<file path="config.mk">
export PLATFORM = ihp-sg13g2
export DESIGN_NAME = timer_light_multi
export DESIGN_NICKNAME = d
export VERILOG_FILES = /design/src/rtl/timer_light_pkg.sv /design/src/rtl/timer_light_channel.sv /design/src/rtl/timer_light_multi.sv
export SDC_FILE = /design/constraint.sdc
export NUM_CORES = 1
export LEC_CHECK = 0
export ABC_AREA = 0
export CELL_PAD_IN_SITES_DETAIL_PLACEMENT = 1
export CELL_PAD_IN_SITES_GLOBAL_PLACEMENT = 1
export CORE_MARGIN = 18
export CORE_UTILIZATION = 44
export CTS_CLUSTER_DIAMETER = 100
export DETAILED_ROUTE_END_ITERATION = 12
export DONT_BUFFER_PORTS = 1
export PLACE_DENSITY_LB_ADDON = 0.1
export RECOVER_POWER = 25
export SYNTH_ARGS = -nofsm -noshare
export SYNTH_HDL_FRONTEND = slang
export SYNTH_SLANG_ARGS = --single-unit
export TNS_END_PERCENT = 50
</file>
<file path="constraint.sdc">
create_clock -name clock -period 0.9 [get_ports clock]
set_clock_uncertainty 0.05 [all_clocks]
set_input_delay 0.045 -clock clock [delete_from_list [all_inputs] [get_ports clock]]
set_output_delay 0.045 -clock clock [all_outputs]
set_load 0.005 [all_outputs]
</file>
<file path="src/rtl/timer_light_pkg.sv">
// Shared types and helpers for the multi-channel timer light.
package timer_light_pkg;

   typedef enum logic [1:0] {
      OFF  = 2'd0,
      ON   = 2'd1,
      WARN = 2'd2
   } state_t;

   localparam int TIMER_W_MIN = 1;

   // Width of the per-channel down-counter; never below one bit.
   function automatic int timer_width(input int on_period);
      int w;
      w = $clog2(on_period);
      return (w < TIMER_W_MIN) ? TIMER_W_MIN : w;
   endfunction

endpackage

</file>
<file path="src/rtl/timer_light_channel.sv">
// One timer-light channel: button edge detect, OFF/ON/WARN FSM, down-counter
// and registered-state output decode.
//
// state | meaning
// OFF   | light dark, waiting for a button rise
// ON    | light steady, timer counting down
// WARN  | last WARN_PERIOD cycles of the period, light blinking
module timer_light_channel
   import timer_light_pkg::*;
#(
   parameter int ON_PERIOD   = 30,
   parameter int WARN_PERIOD = 6,
   parameter int BLINK_HALF  = 2,
   parameter int RETRIGGER   = 1
) (
   input  logic clock,
   input  logic reset,
   input  logic all_off,
   input  logic push_btn,
   output logic light,
   output logic warn
);

   localparam int TW = timer_width(ON_PERIOD);
   localparam logic [TW-1:0] RELOAD = TW'(ON_PERIOD - 1);

   state_t        state;
   state_t        state_n;
   logic [TW-1:0] timer;
   logic [TW-1:0] timer_n;
   logic          push_q;
   logic          rise;
   int            blink_k;

   assign rise = push_btn & ~push_q;

   // A button held through reset must not look like a fresh press.
   always_ff @(posedge clock) begin
      if (reset) begin
         state  <= ON;
         timer  <= RELOAD;
         push_q <= 1'b1;
      end else begin
         state  <= state_n;
         timer  <= timer_n;
         push_q <= push_btn;
      end
   end

   always_comb begin
      state_n = state;
      timer_n = timer;
      if (all_off) begin
         state_n = OFF;
         timer_n = '0;
      end else if (state == OFF) begin
         if (rise) begin
            state_n = ON;
            timer_n = RELOAD;
         end
      end else if (state == WARN && rise) begin
         state_n = ON;
         timer_n = RELOAD;
      end else if (state == ON && rise && RETRIGGER != 0) begin
         state_n = ON;
         timer_n = RELOAD;
      end else if (timer == '0) begin
         state_n = OFF;
      end else begin
         timer_n = timer - 1'b1;
         state_n = (int'(timer_n) < WARN_PERIOD) ? WARN : ON;
      end
   end

   // k counts up from 0 on the first WARN cycle, so the blink starts dark.
   always_comb begin
      light   = 1'b0;
      warn    = 1'b0;
      blink_k = 0;
      case (state)
         ON: begin
            light = 1'b1;
         end
         WARN: begin
            warn    = 1'b1;
            blink_k = WARN_PERIOD - 1 - int'(timer);
            light   = ((blink_k / BLINK_HALF) % 2) == 1;
         end
         default: begin
            light = 1'b0;
         end
      endcase
   end

endmodule

</file>
<file path="src/rtl/timer_light_multi.sv">
// N_CH independent timer-light channels sharing clock, reset and all_off.
module timer_light_multi
   import timer_light_pkg::*;
#(
   parameter int N_CH        = 4,
   parameter int ON_PERIOD   = 30,
   parameter int WARN_PERIOD = 6,
   parameter int BLINK_HALF  = 2,
   parameter int RETRIGGER   = 1
) (
   input  logic            clock,
   input  logic            reset,
   input  logic [N_CH-1:0] push_btn,
   input  logic            all_off,
   output logic [N_CH-1:0] light,
   output logic [N_CH-1:0] warn
);

   for (genvar i = 0; i < N_CH; i++) begin : g_ch
      timer_light_channel #(
         .ON_PERIOD   (ON_PERIOD),
         .WARN_PERIOD (WARN_PERIOD),
         .BLINK_HALF  (BLINK_HALF),
         .RETRIGGER   (RETRIGGER)
      ) u_ch (
         .clock    (clock),
         .reset    (reset),
         .all_off  (all_off),
         .push_btn (push_btn[i]),
         .light    (light[i]),
         .warn     (warn[i])
      );
   end

endmodule

</file>
## Yosys cells after proc, flatten, opt, wreduce, memory -nomap -nowiden

Cells that the tools add are included.

- Register bits: 32
- Output and inout bits: 8
- ROM bits: 0
- Bits in latches: 0
- Bits in writable memories: 0
- Bits of input ports: 7
- Logic and storage cells: 165
- Memories kept: 0

- Bitwise logic cells: 16
- Reduce and logical (&&, ||, !) cells: 25
- Mux-type cells: 60
- Equality and inequality tests: 28
- Magnitude comparators: 4
- Multipliers: 0
- Shift-type cells: 0
- $add $sub $neg: 12
- Div/mod/pow operators: 0

Operators with widths:

| kind | number |
|---|---|
| $add A32 B1 Y32 | 4 |
| $mux W5 | 24 |
| $mux W2 | 24 |
| $sub A3 B5 Y6 const A | 4 |
| $logic_not A5 Y1 | 4 |
| $lt A5 B3 Y1 const B | 4 |
| $ne A5 B2 Y1 const B | 4 |
| $sub A5 B1 Y5 const B | 4 |
| $eq A2 B2 Y1 const B | 8 |
| $ne A4 B1 Y1 const B | 4 |
| $reduce_and A2 Y1 | 8 |
| $and A1 B1 Y1 | 12 |
| $ne A3 B2 Y1 const B | 4 |
| $eq A2 B1 Y1 const B | 4 |
| $logic_and A1 B1 Y1 | 8 |
| $logic_not A2 Y1 | 4 |
| $mux W1 | 8 |
| $ne A2 B1 Y1 const B | 4 |
| $pmux W1 S2 | 4 |
| $not A1 Y1 | 4 |
| $reduce_or A2 Y1 | 1 |

## Logic depth before layout (Yosys ltp)

Gate-level depths: netlist (run 1).

- Word-level depth: 8
- Mapped depth: 6
- Gate-level depth less buffers: 5

## Cells and area by module

Synthesis (run 1) repeated with hierarchy kept, for this count alone.

- Cell total of the unflattened synthesis: 254
- Area, all modules: 3,605.1 µm²

By module, submodules not included:

| module | seq. area each (µm²) | cells an instance | area an instance (µm²) | instances |
|---|---|---|---|---|
| timer_light_channel at g_ch[1].u_ch ... | 391.9 | 64 | 907.2 | 3 |
| timer_light_channel at g_ch[0].u_ch | 391.9 | 62 | 883.6 | 1 |

## Worst setup path before layout (run 1)

No wires, ideal clock.

- Kind: flip-flop to flip-flop
- Start: reg g_ch[3].u_ch.push_q
- End: reg g_ch[3].u_ch.timer[2]
- Period minus slack after synthesis: 0.929 ns
- Setup slack: -0.029 ns
- Buffers on the path: 0
- Required time: 0.734 ns
- Cell stages (with the launch flop): 6
- Arrival: 0.762 ns
- Library setup time: 0.116 ns
- Path through: dfrbpq_1 nand2b_2 nand2b_2 and3_2 nor4_2 or3_1

- Cells in the longest elaborated chain, start to end: 7
- Elaborated cells on any way between the ends: 11
- Classes of those cells: 2 x eq/ne; 4 x mux; 2 x bitwise; 3 x reduce/logical

RTL lines:

| element | line | RTL |
|---|---|---|
| from (decl) | timer_light_channel.sv:31 | `logic push_q;` |
| from (signal assigned) | timer_light_channel.sv:46 | `push_q <= push_btn;` |
| $not A1 Y1 (*) | timer_light_channel.sv:35 | `assign rise = push_btn & ~push_q;` |
| $and A1 B1 Y1 (*) | timer_light_channel.sv:35 |  |
| $logic_and A1 B1 Y1 | timer_light_channel.sv:64 | `end else if (state == ON && rise && RETRIGGER != 0) begin` |
| $mux W5 | timer_light_channel.sv:64 |  |
| $mux W5 | timer_light_channel.sv:61 | `end else if (state == WARN && rise) begin` |
| $mux W5 | timer_light_channel.sv:56 | `end else if (state == OFF) begin` |
| $mux W5 | timer_light_channel.sv:53 | `if (all_off) begin` |
| to (signal assigned) | timer_light_channel.sv:45 | `timer <= timer_n;` |
| to (decl) | timer_light_channel.sv:29 | `logic [TW-1:0] timer;` |

Mark *: on every way between the ends. The rest lies on a longest branch, timed or not.
A chain may end at the register's enable or synchronous reset.

## Worst setup path in the final report (run 1)

- Start: reg g_ch[2].u_ch.push_q
- End: reg g_ch[2].u_ch.timer[2]

- Cells in the longest elaborated chain, start to end: 7
- Elaborated cells on any way between the ends: 11
- Classes of those cells: 2 x eq/ne; 4 x mux; 2 x bitwise; 3 x reduce/logical

RTL lines:

| element | line |
|---|---|
| from (decl) | timer_light_channel.sv:31 |
| from (signal assigned) | timer_light_channel.sv:46 |
| $not A1 Y1 (*) | timer_light_channel.sv:35 |
| $and A1 B1 Y1 (*) | timer_light_channel.sv:35 |
| $logic_and A1 B1 Y1 | timer_light_channel.sv:64 |
| $mux W5 | timer_light_channel.sv:64 |
| $mux W5 | timer_light_channel.sv:61 |
| $mux W5 | timer_light_channel.sv:56 |
| $mux W5 | timer_light_channel.sv:53 |
| to (signal assigned) | timer_light_channel.sv:45 |
| to (decl) | timer_light_channel.sv:29 |

Marks and branches as above.

==> results list, run 1 <==
- CTS tree: built
- Number of routed nets with antenna violations: 0
- By area the synthesized netlist is led by dfrbpq_1 43%, o21ai_1 8.0%, a21oi_1 5.7%, nor2_1 4.2%, nand3_1 4.0%.
- The floorplan step defined a core boundary enclosing just under 0.008 mm^2.
- Cell variety after synth: 33
* Post-synthesis instance total: 258
* Post-route DRC: 0
- Launching element type of the critical path: flop
- For this design the total switching power over the nets is about 0.8 mW.
- The max-slew violation total from the final report came to 0.
- Setup repair after global routing could not meet its margin everywhere.
- Maximum clock insertion buffer count: 2
* First-pass GRT wire length: roughly 16 mm
* Run status: finished with violations
- The flow inserted 0 tap cells.
- Clock edge transition at the registers on the reported setup and hold paths: 0.05 ns
* Fraction of final layout cells with drive strength greater than 1: a little over a quarter
- Hold-fix buffer count after cts: 12
- Power spread over the standard cell area amounts to ~660 mW/mm^2.
* Signal arrival time at the worst endpoint: around 1.2 ns
- The worst path uses 122% of the clock period.
- The floorplan has 23 rows.
* Number of I/O port buffers: 0
- The number of clock buffers added by TritonCTS is 9.
- In this run, placement finished with an instance count of between 300 and 400.
- Final number of hold-violating endpoints: 18
- Post-synthesis area per instance: around 14 um^2
* Global-route usage over all layers: around 9%
- At the pin with the least slew margin, the transition time is about 0.22 ns.
* Commonest cells in the synthesized netlist: 32 x dfrbpq_1, 32 x o21ai_1, 23 x a21oi_1, 21 x nor2_1, 16 x nand3_1
- The synthesized netlist occupies a cell area of roughly 0.0037 mm^2.
- Number of violations reported at the end of detailed-routing iteration 0: around 200
- The worst path in the final design needs a cycle of ~1.1 ns, including I/O delays and setup.
- Post-DR vias/cell: approximately 6.0
- After detailed placement, the total cell area comes to 0.00443 mm^2.
* Worst endpoint required time: about 0.97 ns
- Half-perimeter wire length of the detailed placement result: between 6 and 7 mm
- Setup Viol. Count Final: 26
* Overflow left after global routing: 0
* Number of H-tree levels: 3
* Die footprint: about 0.016 mm^2
- Die height: 127 um
* Peak VDD IR: ~0.019 V
* Warning count from the yosys run: 1
- The worst pin sits at a relative slew slack of around 91%.
- Pins over their fanout limit: 0
- Sequential fraction of the synthesis area: 42.9%
- Cell at the root of the clock tree: buf_4
* Maximum clock rate: roughly 900 MHz
- Mean routed wirelength per cell: between 20 and 30 um
- For this configuration, the core starts out at a cell density of between 40% and 50%.
- Via count: 2502
- Predominant post-synthesis flop cell: dfrbpq_1
- Summed over all instances, the cell type with the most area after synthesis is dfrbpq_1.
- Sw frac: between 20% and 30%
- Maximum capacitance violations: 0
- Area growth from synthesis to final layout: 46.3%
- In this run the worst path has a maximum fanout of 4.
- Once layout is done, the placed cells without fillers occupy around 0.0053 mm^2.
- After synthesis the netlist holds a flip-flop and latch count of 32.
* Die width: 127 um
- Category of the critical setup timing path: flop to flop
- Antenna fix cells: 0
- Hold timing on the final database bottoms out at a slack of -0.147 ns.
- Internal cell power: between 2 and 3 mW
- The number of antenna violations at the first check in global routing came to 0.
* CTS sink count: 32
- Failing checks: negative hold slack, negative setup slack
- Area share of the largest cell type after synthesis: a little over two fifths
- Summed over all layers, the routed wires come to 11.1 mm.
- First-pass DRT Iterations: 4
* Clock latency on the worst-skew pair: ~0.23 ns
- The via count of the first global-routing pass was between 2000 and 2500.
- Num ports: 15
- Final Core Density: between 60% and 70%
- Final weighted congestion in routability-driven placement: between 0.4 and 0.5
* Reported leakage power: roughly 140 nW
- Crit end category: flop
- Entering global routing, the biggest net connects 22 pins.
- Count of non-filler cells in the finished layout: 418
- The path class of the tightest hold or removal check is primary input to flop.
* Clock Power Share: approximately a quarter
* Part of the total power dissipated in sequential elements: a little under three fifths
- Final WS setup: -0.201 ns
- The share of total power dissipated in combinational logic is between 10% and 20%.
- Fin Setup TNS: -2.45 ns
- Number of nets in the layout: 420
-- cells by family after synthesis --
family                 Yosys count  share of synthesized area, %
other                            1                         0.199
and+or+nand+nor                125                          32.3
DFF                             32                          42.9
muxes                            1                         0.497
buffers and inverters           29                          5.07
AOI/OAI and AO/OA               70                          19.0
-- worst paths after layout --
| check | start | to | slack, ns | depth (start not counted) |
|---|---|---|---|---|
| setup / recovery | g_ch[2].u_ch.push_q$_SDFF_PP1_ | g_ch[2].u_ch.timer[2]$_SDFFE_PP1P_ | -0.20 | 6 |
| hold / removal | all_off | g_ch[0].u_ch.timer[0]$_SDFFE_PP1P_ | -0.15 | 1 |
| setup reg to reg | g_ch[2].u_ch.push_q$_SDFF_PP1_ | g_ch[2].u_ch.timer[2]$_SDFFE_PP1P_ | -0.20 | 6 |
| hold reg to reg | g_ch[1].u_ch.timer[2]$_SDFFE_PP1P_ | g_ch[1].u_ch.timer[2]$_SDFFE_PP1P_ | 0.32 | 2 |
-- power by group through the flow --
stage / sequential, mW / combinational [mW] / clock (mW)
after floorplan: 2.04 / 0.273 / 0
after global routing: 2.04 / 0.692 / 0.950
final: 2.03 / 0.631 / 0.872
after global placement: 2.02 / 0.436 / 0
after CTS: 2.02 / 0.534 / 0.860
after detailed placement: 2.02 / 0.456 / 0
-- cells in the final DEF (no fill, tap or decap), drive strengths merged, types with 5 or more instances in the layout --
cell | synthesis | final
dfrbpq | 32 | 32
nor2b | 10 | 10
a221oi | 5 | 5
nor3 | 9 | 9
buf | 13 | 130
or2 | 12 | 12
dlygate4sd3 | 0 | 12
nor2 | 25 | 25
nor4 | 8 | 8
inv | 16 | 16
tiehi | 1 | 32
o21ai | 32 | 32
nand2b | 16 | 16
a21o | 5 | 5
nand3 | 16 | 16
a21oi | 24 | 24
nand2 | 15 | 15
-- area by class of cell --
class	instances	area (um^2)
clock buffer	16	181
sequential	32	1590
timing repair buffer	126	1150
fill	559	2550
tie	32	232
multi-input combinational	196	2090
inverter	16	90.7
-- what timing repair did --
action,in CTS,in global routing
endpoints found under the setup margin,27,32
setup buffers,14,13
pin swaps,24,25
resized for setup,44,42
hold endpoints to repair,26,18
-- per-stage QoR --
| step | setup slack, ns | total power, mW |
|---|---|---|
| floorplan | -0.00509 | 2.31 |
| detailed placement | -0.0904 | 2.48 |
| global placement | -0.0442 | 2.46 |
| CTS | -0.0694 | 3.41 |
| global route | -0.262 | 3.68 |
| finish | -0.201 | 3.54 |
-- state kept, by name, indices dropped and copies added, names as in the netlist --
register / count
g_ch.u_ch.push_q: 4
g_ch.u_ch.state: 8
g_ch.u_ch.timer: 20
-- layer usage --
| layer | up-vias | GRT usage (%) | routed length, um |
|---|---|---|---|
| Metal1 | 1207 | - | - |
| Metal2 | 1199 | 24.6 | 6340 |
| Metal3 | 96 | 12.1 | 4110 |
| Metal4 | 0 | 0.148 | 628 |
| Metal5 | - | 0 | 0 |
-- worst max-delay path, stage by stage (launching register included) --
cell	delay, ns
dfrbpq_1	0.18
nand2b_2	0.14
o21ai_1	0.15
o21ai_1	0.15
buf_1	0.11
nor4_2	0.11
or3_1	0.11
No activity file was read; power rests on OpenSTA's default activity.
==> run 2, diff against run 1 <==
--- a/config.mk
+++ b/config.mk
@@ -6,16 +6,17 @@
 export NUM_CORES = 1
 export LEC_CHECK = 0
 export ABC_AREA = 0
+export BUFFER_PORTS_ARGS = -buffer_cell sg13g2_buf_4
 export CELL_PAD_IN_SITES_DETAIL_PLACEMENT = 1
 export CELL_PAD_IN_SITES_GLOBAL_PLACEMENT = 1
-export CORE_MARGIN = 18
-export CORE_UTILIZATION = 44
+export CORE_MARGIN = 22
+export CORE_UTILIZATION = 43
 export CTS_CLUSTER_DIAMETER = 100
 export DETAILED_ROUTE_END_ITERATION = 12
-export DONT_BUFFER_PORTS = 1
 export PLACE_DENSITY_LB_ADDON = 0.1
 export RECOVER_POWER = 25
 export SYNTH_ARGS = -nofsm -noshare
 export SYNTH_HDL_FRONTEND = slang
+export SYNTH_HIERARCHICAL = 1
 export SYNTH_SLANG_ARGS = --single-unit
 export TNS_END_PERCENT = 50
==> run 2 against run 1 <==
Against the previous run: area after synthesis decreased by 1.2%; synthesized cell count shrank 1.6%; fmax increased by 11%; combinational power fell by 7.3%; the run ends with negative setup slack unresolved.
==> results list, run 2 <==
- OpenSTA, run right after detailed placement, puts the worst setup slack at -0.0548 ns.
- For this run, the share of the core covered by cells in the final layout is between 60% and 70%.
- Most common cell after layout, fill and taps aside: buf_1
- A synthesized cell averages between 10 and 15 um^2.
* Predominant post-synthesis flop cell: dfrbpq_1
- Hold wc startpoint: reset
* Setup Viol. Count Final: 22
* Effective utilization at floorplan: a little over two fifths
- Launching element type of the critical path: flop
* Category of the critical setup timing path: flop to flop
* Post-DR vias/cell: 5.84
- Final WS setup: -0.0960 ns
- Clock-pin slew was measured on the worst setup and hold paths at approximately 0.040 ns.
- Final weighted congestion in routability-driven placement: approximately 0.48
* Clock Power Share: a little over a fifth
* Maximum clock rate: 1000 MHz
- Measured slew at the worst slew-check pin: between 0.2 and 0.25 ns
- The die is approximately 140 um wide.
- Sw frac: 21.9%
- First-pass GRT wire length: between 10 and 15 mm
- Via count: between 2000 and 2500
* Leading cell types in the layout, fill and taps excluded: 69 x buf_1, 32 x tiehi, 24 x o21ai_1
* Period Utilization, post-route: 111%
* Tightest hold margin: ~0.03 ns
- Summed over all layers, the routed wires come to slightly below 10 mm.
* Fraction of final layout cells with drive strength greater than 1: 28.4%
- Post-synthesis instance total: 254
- Internal cell power: roughly 2.6 mW
* Max-slew headroom at the worst pin: between 90% and 100%
- Die height: 136 um
* Startpoint of the worst-slack reg-to-reg timing path: g_ch[0].u_ch/push_q$_SDFF_PP1_
* Half-perimeter wire length of the detailed placement result: approximately 6.2 mm
- Counting flops and latches in the post-synthesis netlist gives 32.
* Maximum capacitance violations: 0
- Maximum number of pins on one net before global-route repair: 9
- CTS sink count: 32
- Summed over all nets, the switching power comes to roughly 0.74 mW.
* Run status: finished with violations
- The most common cell in the synthesized netlist is dfrbpq_1.
- For this run, design rule violations remaining after detail routing come to 0.
* Critical path origin: g_ch[0].u_ch/push_q$_SDFF_PP1_
- For this block, the initial DRC count from the detailed router was roughly 150.
* Cell at the root of the clock tree: buf_4
* Critical path fanouts, max: 5
- Signal arrival time at the worst endpoint: roughly 1.1 ns
* Standard cell core area: slightly above 0.008 mm^2
- Overflow left after global routing: 0
* Cell variety after synth: 26
- Antenna fix cells: 0
- The die covers around 0.018 mm^2.
* Final number of hold-violating endpoints: 0
- Summed over all instances, the cell type with the most area after synthesis is dfrbpq_1.
* Leading post-synthesis cells by cell area: dfrbpq_1 43%, o21ai_1 6.0%, nor2_1 5.8%, nand3_1 5.5%, a221oi_1 4.8%
- Worst endpoint required time: approximately 0.96 ns
- Number of routed nets with antenna violations: 0
- For this run, the detailed router's first-pass iteration total came to 4.
* Area growth from synthesis to final layout: 46.8%
- Clock latency on the worst-skew pair: between 0.2 and 0.25 ns
- Cell area after placement: ~0.0045 mm^2
* Type of the most critical hold path: primary input to flop
* Post-route design area: roughly 0.0053 mm^2
- Num ports: 15
- In this run the power density over the cells is approximately 640 mW/mm^2.
* Crit end category: flop
* Number of buffers added by the clock tree synthesis step: 9
- The flow inserted 0 tap cells.
- The register with the most flip-flops in the layout has 20 of them.
- The final reports fail on negative setup slack.
- Row generation in the floorplan step produced 24 rows.
* Warning count from the yosys run: 7
- Part of the total power dissipated in sequential elements: 61.1%
- Number of I/O port buffers: 14
- Final worst path period need: 0.996 ns
* Pins over their fanout limit: 0
* Number of pins with negative max-slew slack in the final report: 0
- The synthesized design devotes to its leading area cell type between 40% and 50% of total area.
- Commonest cells in the synthesized netlist: 32 x dfrbpq_1, 29 x nor2_1, 24 x o21ai_1, 22 x nand3_1, 19 x inv_1
- Number of H-tree levels: 3
- CTS tree: built
- Registers with the most flip-flops: g_ch.u_ch/timer x20, g_ch.u_ch/state x8, g_ch.u_ch/push_q x4
- Number of cells traversed by the worst register-to-register path: 6
* Number of antenna violations at the first check in global routing: 0
- Counting instances, the worst hold path has a depth of 3.
- In this run the static leakage power is about 170 nW.
- Combinational logic is responsible for between 15 and 20% of the overall power.
- Vias in the first global route: between 2000 and 2500
- In the final design database the tool counted about 420 nets.
* Total power: between 3 and 4 mW
- Unrepaired setup endpoints after global routing: true
- g_ch.u_ch/timer holds more flip-flops than any other register.
- Sequential fraction of the synthesis area: roughly 43%
- Maximum clock insertion buffer count: 2
- IR analysis of the VDD net gives a maximum drop of 0.00413 V.
- Dividing the detail-routed wire length by the instance count gives ~24 um.
* Global-route usage over all layers: between 7 and 8%
* Mapped Area: around 0.0036 mm^2
-- run 2: cell types whose count changed in the layout (fill, tap and decap cells not counted), sizes merged, moves of 8 or more --
cell	before	now
a21oi	24	11
buf	130	120
nor2	25	33
nor3	9	22
o21ai	32	24
-- run 2: cell families after synthesis --
kind of cell / synth area share [%]
AOI/OAI and AO/OA: 17.0
buffers and inverters: 2.87
DFF: 43.5
other: 0.805
and+or+nand+nor: 35.9
-- run 2: power by group through the flow --
stage | logic (mW) | registers, mW | clock network, mW
3_3_place_gp | 0.451 | 2.05 | 0
6_report | 0.585 | 2.06 | 0.723
3_5_place_dp | 0.463 | 2.06 | 0
5_1_grt | 0.638 | 2.07 | 0.799
2_1_floorplan | 0.259 | 2.05 | 0
4_1_cts | 0.515 | 2.05 | 0.733
-- run 2: repair_timing --
action,4_1_cts,5_1_grt
pin swaps,23,26
gates resized for setup,42,37
hold endpoints to repair,5,0
setup buffers,23,18
endpoints found under the setup margin,16,34
hold buffers,5,0
-- run 2: layout make-up --
type,instances,area (um^2)
tie,32,232
multi-input combinational,199,2040
clock buffer,9,131
fill,589,2980
sequential,32,1600
timing repair buffer,117,1160
inverter,19,131
-- run 2: path summary, 6_finish.rpt --
path,end,slack [ns]
max,g_ch[0].u_ch/timer[2]$_SDFFE_PP1P_,-0.1
min,g_ch[1].u_ch/timer[0]$_SDFFE_PP1P_,0.03
max reg2reg,g_ch[0].u_ch/timer[2]$_SDFFE_PP1P_,-0.1
min reg2reg,g_ch[0].u_ch/timer[0]$_SDFFE_PP1P_,0.33
-- run 2: critical path, cell delays in order, from the launching register on --
cell and delay, ns:
dfrbpq_1 0.17, nand2b_2 0.15, buf_1 0.11, nor2_2 0.13, nor2_2 0.08, a21oi_1 0.09, or3_1 0.10
-- run 2: metal layers --
| metal | vias up | global-route usage, % | routed length, um | part of all wire [%] |
|---|---|---|---|---|
| Metal5 | - | 0 | 0 | 0 |
| Metal4 | 0 | 0 | 412 | 4.3 |
| Metal3 | 77 | 9.79 | 3720 | 39 |
| Metal2 | 1100 | 19.7 | 5490 | 57 |
| Metal1 | 1205 | - | - | - |
-- run 2: per-stage QoR --
step	setup TNS, ns	std cells
finish	-0.996	408
global route	-2.66	408
CTS	-0.437	391
detailed placement	-0.116	354
global placement	-0.0145	354
floorplan	0	282
==> run 3, diff against run 2 <==
--- a/config.mk
+++ b/config.mk
@@ -9,6 +9,7 @@
 export BUFFER_PORTS_ARGS = -buffer_cell sg13g2_buf_4
 export CELL_PAD_IN_SITES_DETAIL_PLACEMENT = 1
 export CELL_PAD_IN_SITES_GLOBAL_PLACEMENT = 1
+export CORE_ASPECT_RATIO = 0.6
 export CORE_MARGIN = 22
 export CORE_UTILIZATION = 43
 export CTS_CLUSTER_DIAMETER = 100
@@ -17,6 +18,5 @@
 export RECOVER_POWER = 25
 export SYNTH_ARGS = -nofsm -noshare
 export SYNTH_HDL_FRONTEND = slang
-export SYNTH_HIERARCHICAL = 1
 export SYNTH_SLANG_ARGS = --single-unit
 export TNS_END_PERCENT = 50
==> constraint.sdc (replaced) <==
create_clock -name clock -period 0.9 [get_ports clock]
set_clock_uncertainty 0.05 [all_clocks]
set_input_delay 0.045 -clock clock [delete_from_list [all_inputs] [get_ports clock]]
set_output_delay 0.045 -clock clock [all_outputs]
set_load 0.1 [all_outputs]
==> run 3 against run 2 <==
Against the previous run: setup slack lost 0.12 ns; fmax shrank 11%; die area grew 2.3%; sequential power is essentially flat; the flow still finishes with violations (negative setup slack); wire length grew 27%.
==> results list, run 3 (synthesized netlist as in run 1, its figures left out) <==
* Critical path fanouts, max: 4
- The area growth from synthesis to layout is 51.9%.
- STA classifies the critical path endpoint as a flop.
- STA puts the critical path data arrival time at between 1 and 1.5 ns.
* Minimum setup slack after placement: -0.116 ns
- The routed layout has 2597 vias.
- The register with the most flip-flops in the layout has 20 of them.
* Mean routed wirelength per cell: between 20 and 30 um
- Num ports: 15
- Of the total power, the share spent switching nets is between 20% and 30%.
- The signal on the critical path passes through nand2b_2, nor2_1, nor3_1, nor4_1, or3_1.
- Reported leakage power: approximately 140 nW
- For the worst setup path, the data required time is approximately 0.96 ns.
* Cell count after placement: approximately 380
* Final weighted congestion in routability-driven placement: 0.467
- Power Density: 633 mW/mm^2
- Clock edge transition at the registers on the reported setup and hold paths: ~0.040 ns
- In the post-route analysis, the smallest setup slack over all paths is -0.221 ns.
- Setup repair after global routing could not meet its margin everywhere.
- CTS tree: built
- Cell with the largest stage delay on the worst path: nor4_1
* Internal cell power: between 2 and 3 mW
- Die height: between 100 and 150 um
- Num tapcells: 0
- Post-route DRC: 0
- Leading cell types in the layout, fill and taps excluded: 89 x buf_1, 32 x o21ai_1, 32 x tiehi
- Type of the most critical hold path: primary input to flop
- In this run the number of H-tree levels came out at 3.
- The total count of hold-check failures in the final report was 0.
- The clock reaches the later pin of the worst-skew pair after 0.23 ns.
* Die footprint: 0.0188 mm^2
- For this run, the slowest stage of the critical path takes between 0.2 and 0.25 ns.
- The worst setup path is launched from a flop.
- Maximum clock rate: roughly 900 MHz
- The max-fanout violation count was 0.
* Category of the critical setup timing path: flop to flop
- Maximum number of pins on one net before global-route repair: 9
* Fin Setup TNS: -3.33 ns
- Across every metal layer, demand over resource in global routing totals under 10%.
- Count of non-filler cells in the finished layout: 429
- Post-DR vias/cell: approximately 6.1
- Maximum clock insertion buffer count: 2
- The first global-routing pass estimated approximately 16 mm of wire.
- The share of total power dissipated in combinational logic is a little over a fifth.
- Measured slew at the worst slew-check pin: roughly 0.27 ns
* Cell area after placement: 0.00469 mm^2
- The first detailed-routing pass ran for 4 iterations.
- For this block, the routed nets add up to ~12 mm of wire.
* Die width: approximately 160 um
* Sw power: 0.848 mW
- Max-cap violations in this run came to 0.
- The worst-case IR drop observed on VDD is between 0.005 and 0.006 V.
- Counting I/O delays and the setup requirement, the final critical path takes ~1.1 ns.
* Number of pins with negative max-slew slack in the final report: 0
- Overflow left after global routing: 0
- Setup violations remaining at the end of the flow were counted as 34.
* Vias in the first global route: between 2000 and 3000
- In the final design database the tool counted approximately 440 nets.
- Across all register-to-register paths, the minimum setup slack is -0.22 ns.
- Number of antenna violations at the first check in global routing: 0
* Number of I/O port buffers: 14
* Effective utilization at floorplan: between 40% and 50%
- Period Utilization, post-route: 125%
* Std-Cell Rows: 18
* Registers with the most flip-flops: g_ch.u_ch.timer x20, g_ch.u_ch.state x8, g_ch.u_ch.push_q x4
- Tightest hold margin: 0.0481 ns
* Cell at the root of the clock tree: buf_4
- The clock network accounts for a little over a fifth of the total power.
- The run finished, with violations left.
- In the final layout, the share of cells above drive strength 1 is between 20 and 30%.
- Number of buffers added by the clock tree synthesis step: 9
- CTS sink count: 32
- Post-route design area: about 0.0055 mm^2
- After filler insertion, the fill cell instance count of the layout stands at around 600.
- Failing checks: negative setup slack
- For this block, the initial DRC count from the detailed router was between 150 and 200.
* Part of the total power dissipated in sequential elements: between 50% and 60%
- Summed over all nets, the half-perimeter wirelength after detailed placement is just under 7 mm.
* Number of routed nets with antenna violations: 0
- Leaving out fill and tap cells, the most frequent cell in the layout is buf_1.
- In this run the tightest slew margin relative to its limit is about 89%.
- Antenna fix cells: 0
- Top register by number of flip-flops: g_ch.u_ch.timer
* Standard cell core area: 0.00807 mm^2
[run 3: worst paths after layout]
kind | from | to | cells past startpoint
min reg2reg | g_ch[1].u_ch.timer[2]$_SDFFE_PP1P_ | g_ch[1].u_ch.timer[2]$_SDFFE_PP1P_ | 2
max | g_ch[0].u_ch.push_q$_SDFF_PP1_ | g_ch[0].u_ch.timer[2]$_SDFFE_PP1P_ | 5
max reg2reg | g_ch[0].u_ch.push_q$_SDFF_PP1_ | g_ch[0].u_ch.timer[2]$_SDFFE_PP1P_ | 5
min | push_btn[1] | g_ch[1].u_ch.push_q$_SDFF_PP1_ | 3
[run 3: layer usage]
layer	global-route usage, %	vias to the layer above	share of wire (%)	wire (um)
Metal1	-	1242	-	-
Metal3	11.5	138	41	4970
Metal5	0	-	0.049	6
Metal2	18.2	1215	52	6290
Metal4	0	2	7.7	936
[run 3: cell type report]
type,instances,area (um^2),area share (%)
Clock buffer,9,131,2.36
Tie cell,32,232,4.19
Timing Repair Buffer,144,1470,26.6
Sequential cell,32,1590,28.7
Multi-Input combinational cell,196,2020,36.5
Inverter,16,96.2,1.73
[run 3: power by group through the flow]
stage | combinational [mW] | clock, mW | sequential, mW
after floorplan | 0.330 | 0 | 2.04
after global placement | 0.550 | 0 | 2.02
after detailed placement | 0.572 | 0 | 2.03
after CTS | 0.642 | 0.743 | 2.02
after global routing | 0.800 | 0.794 | 2.04
final | 0.744 | 0.734 | 2.03
[run 3: repair_timing]
item | in CTS | in global routing
resized for setup | 47 | 41
hold buffers | 5 | 0
endpoints found under the setup margin | 31 | 36
pin swaps | 23 | 31
gates cloned | 0 | 0
setup buffers | 23 | 12
hold endpoints to repair | 6 | 0
[run 3: critical path, delay by kind of cell (launching register included)]
kind             cells  cell delay (ns)
flip-flops           1             0.20
AND/OR/NAND/NOR      5             0.75
[run 3: metrics by stage]
step	total power [mW]	util [%]
after floorplan	2.37	-
after global placement	2.57	58.2
after detailed placement	2.60	58.2
after CTS	3.40	65.3
after global routing	3.63	68.7
final	3.51	68.7
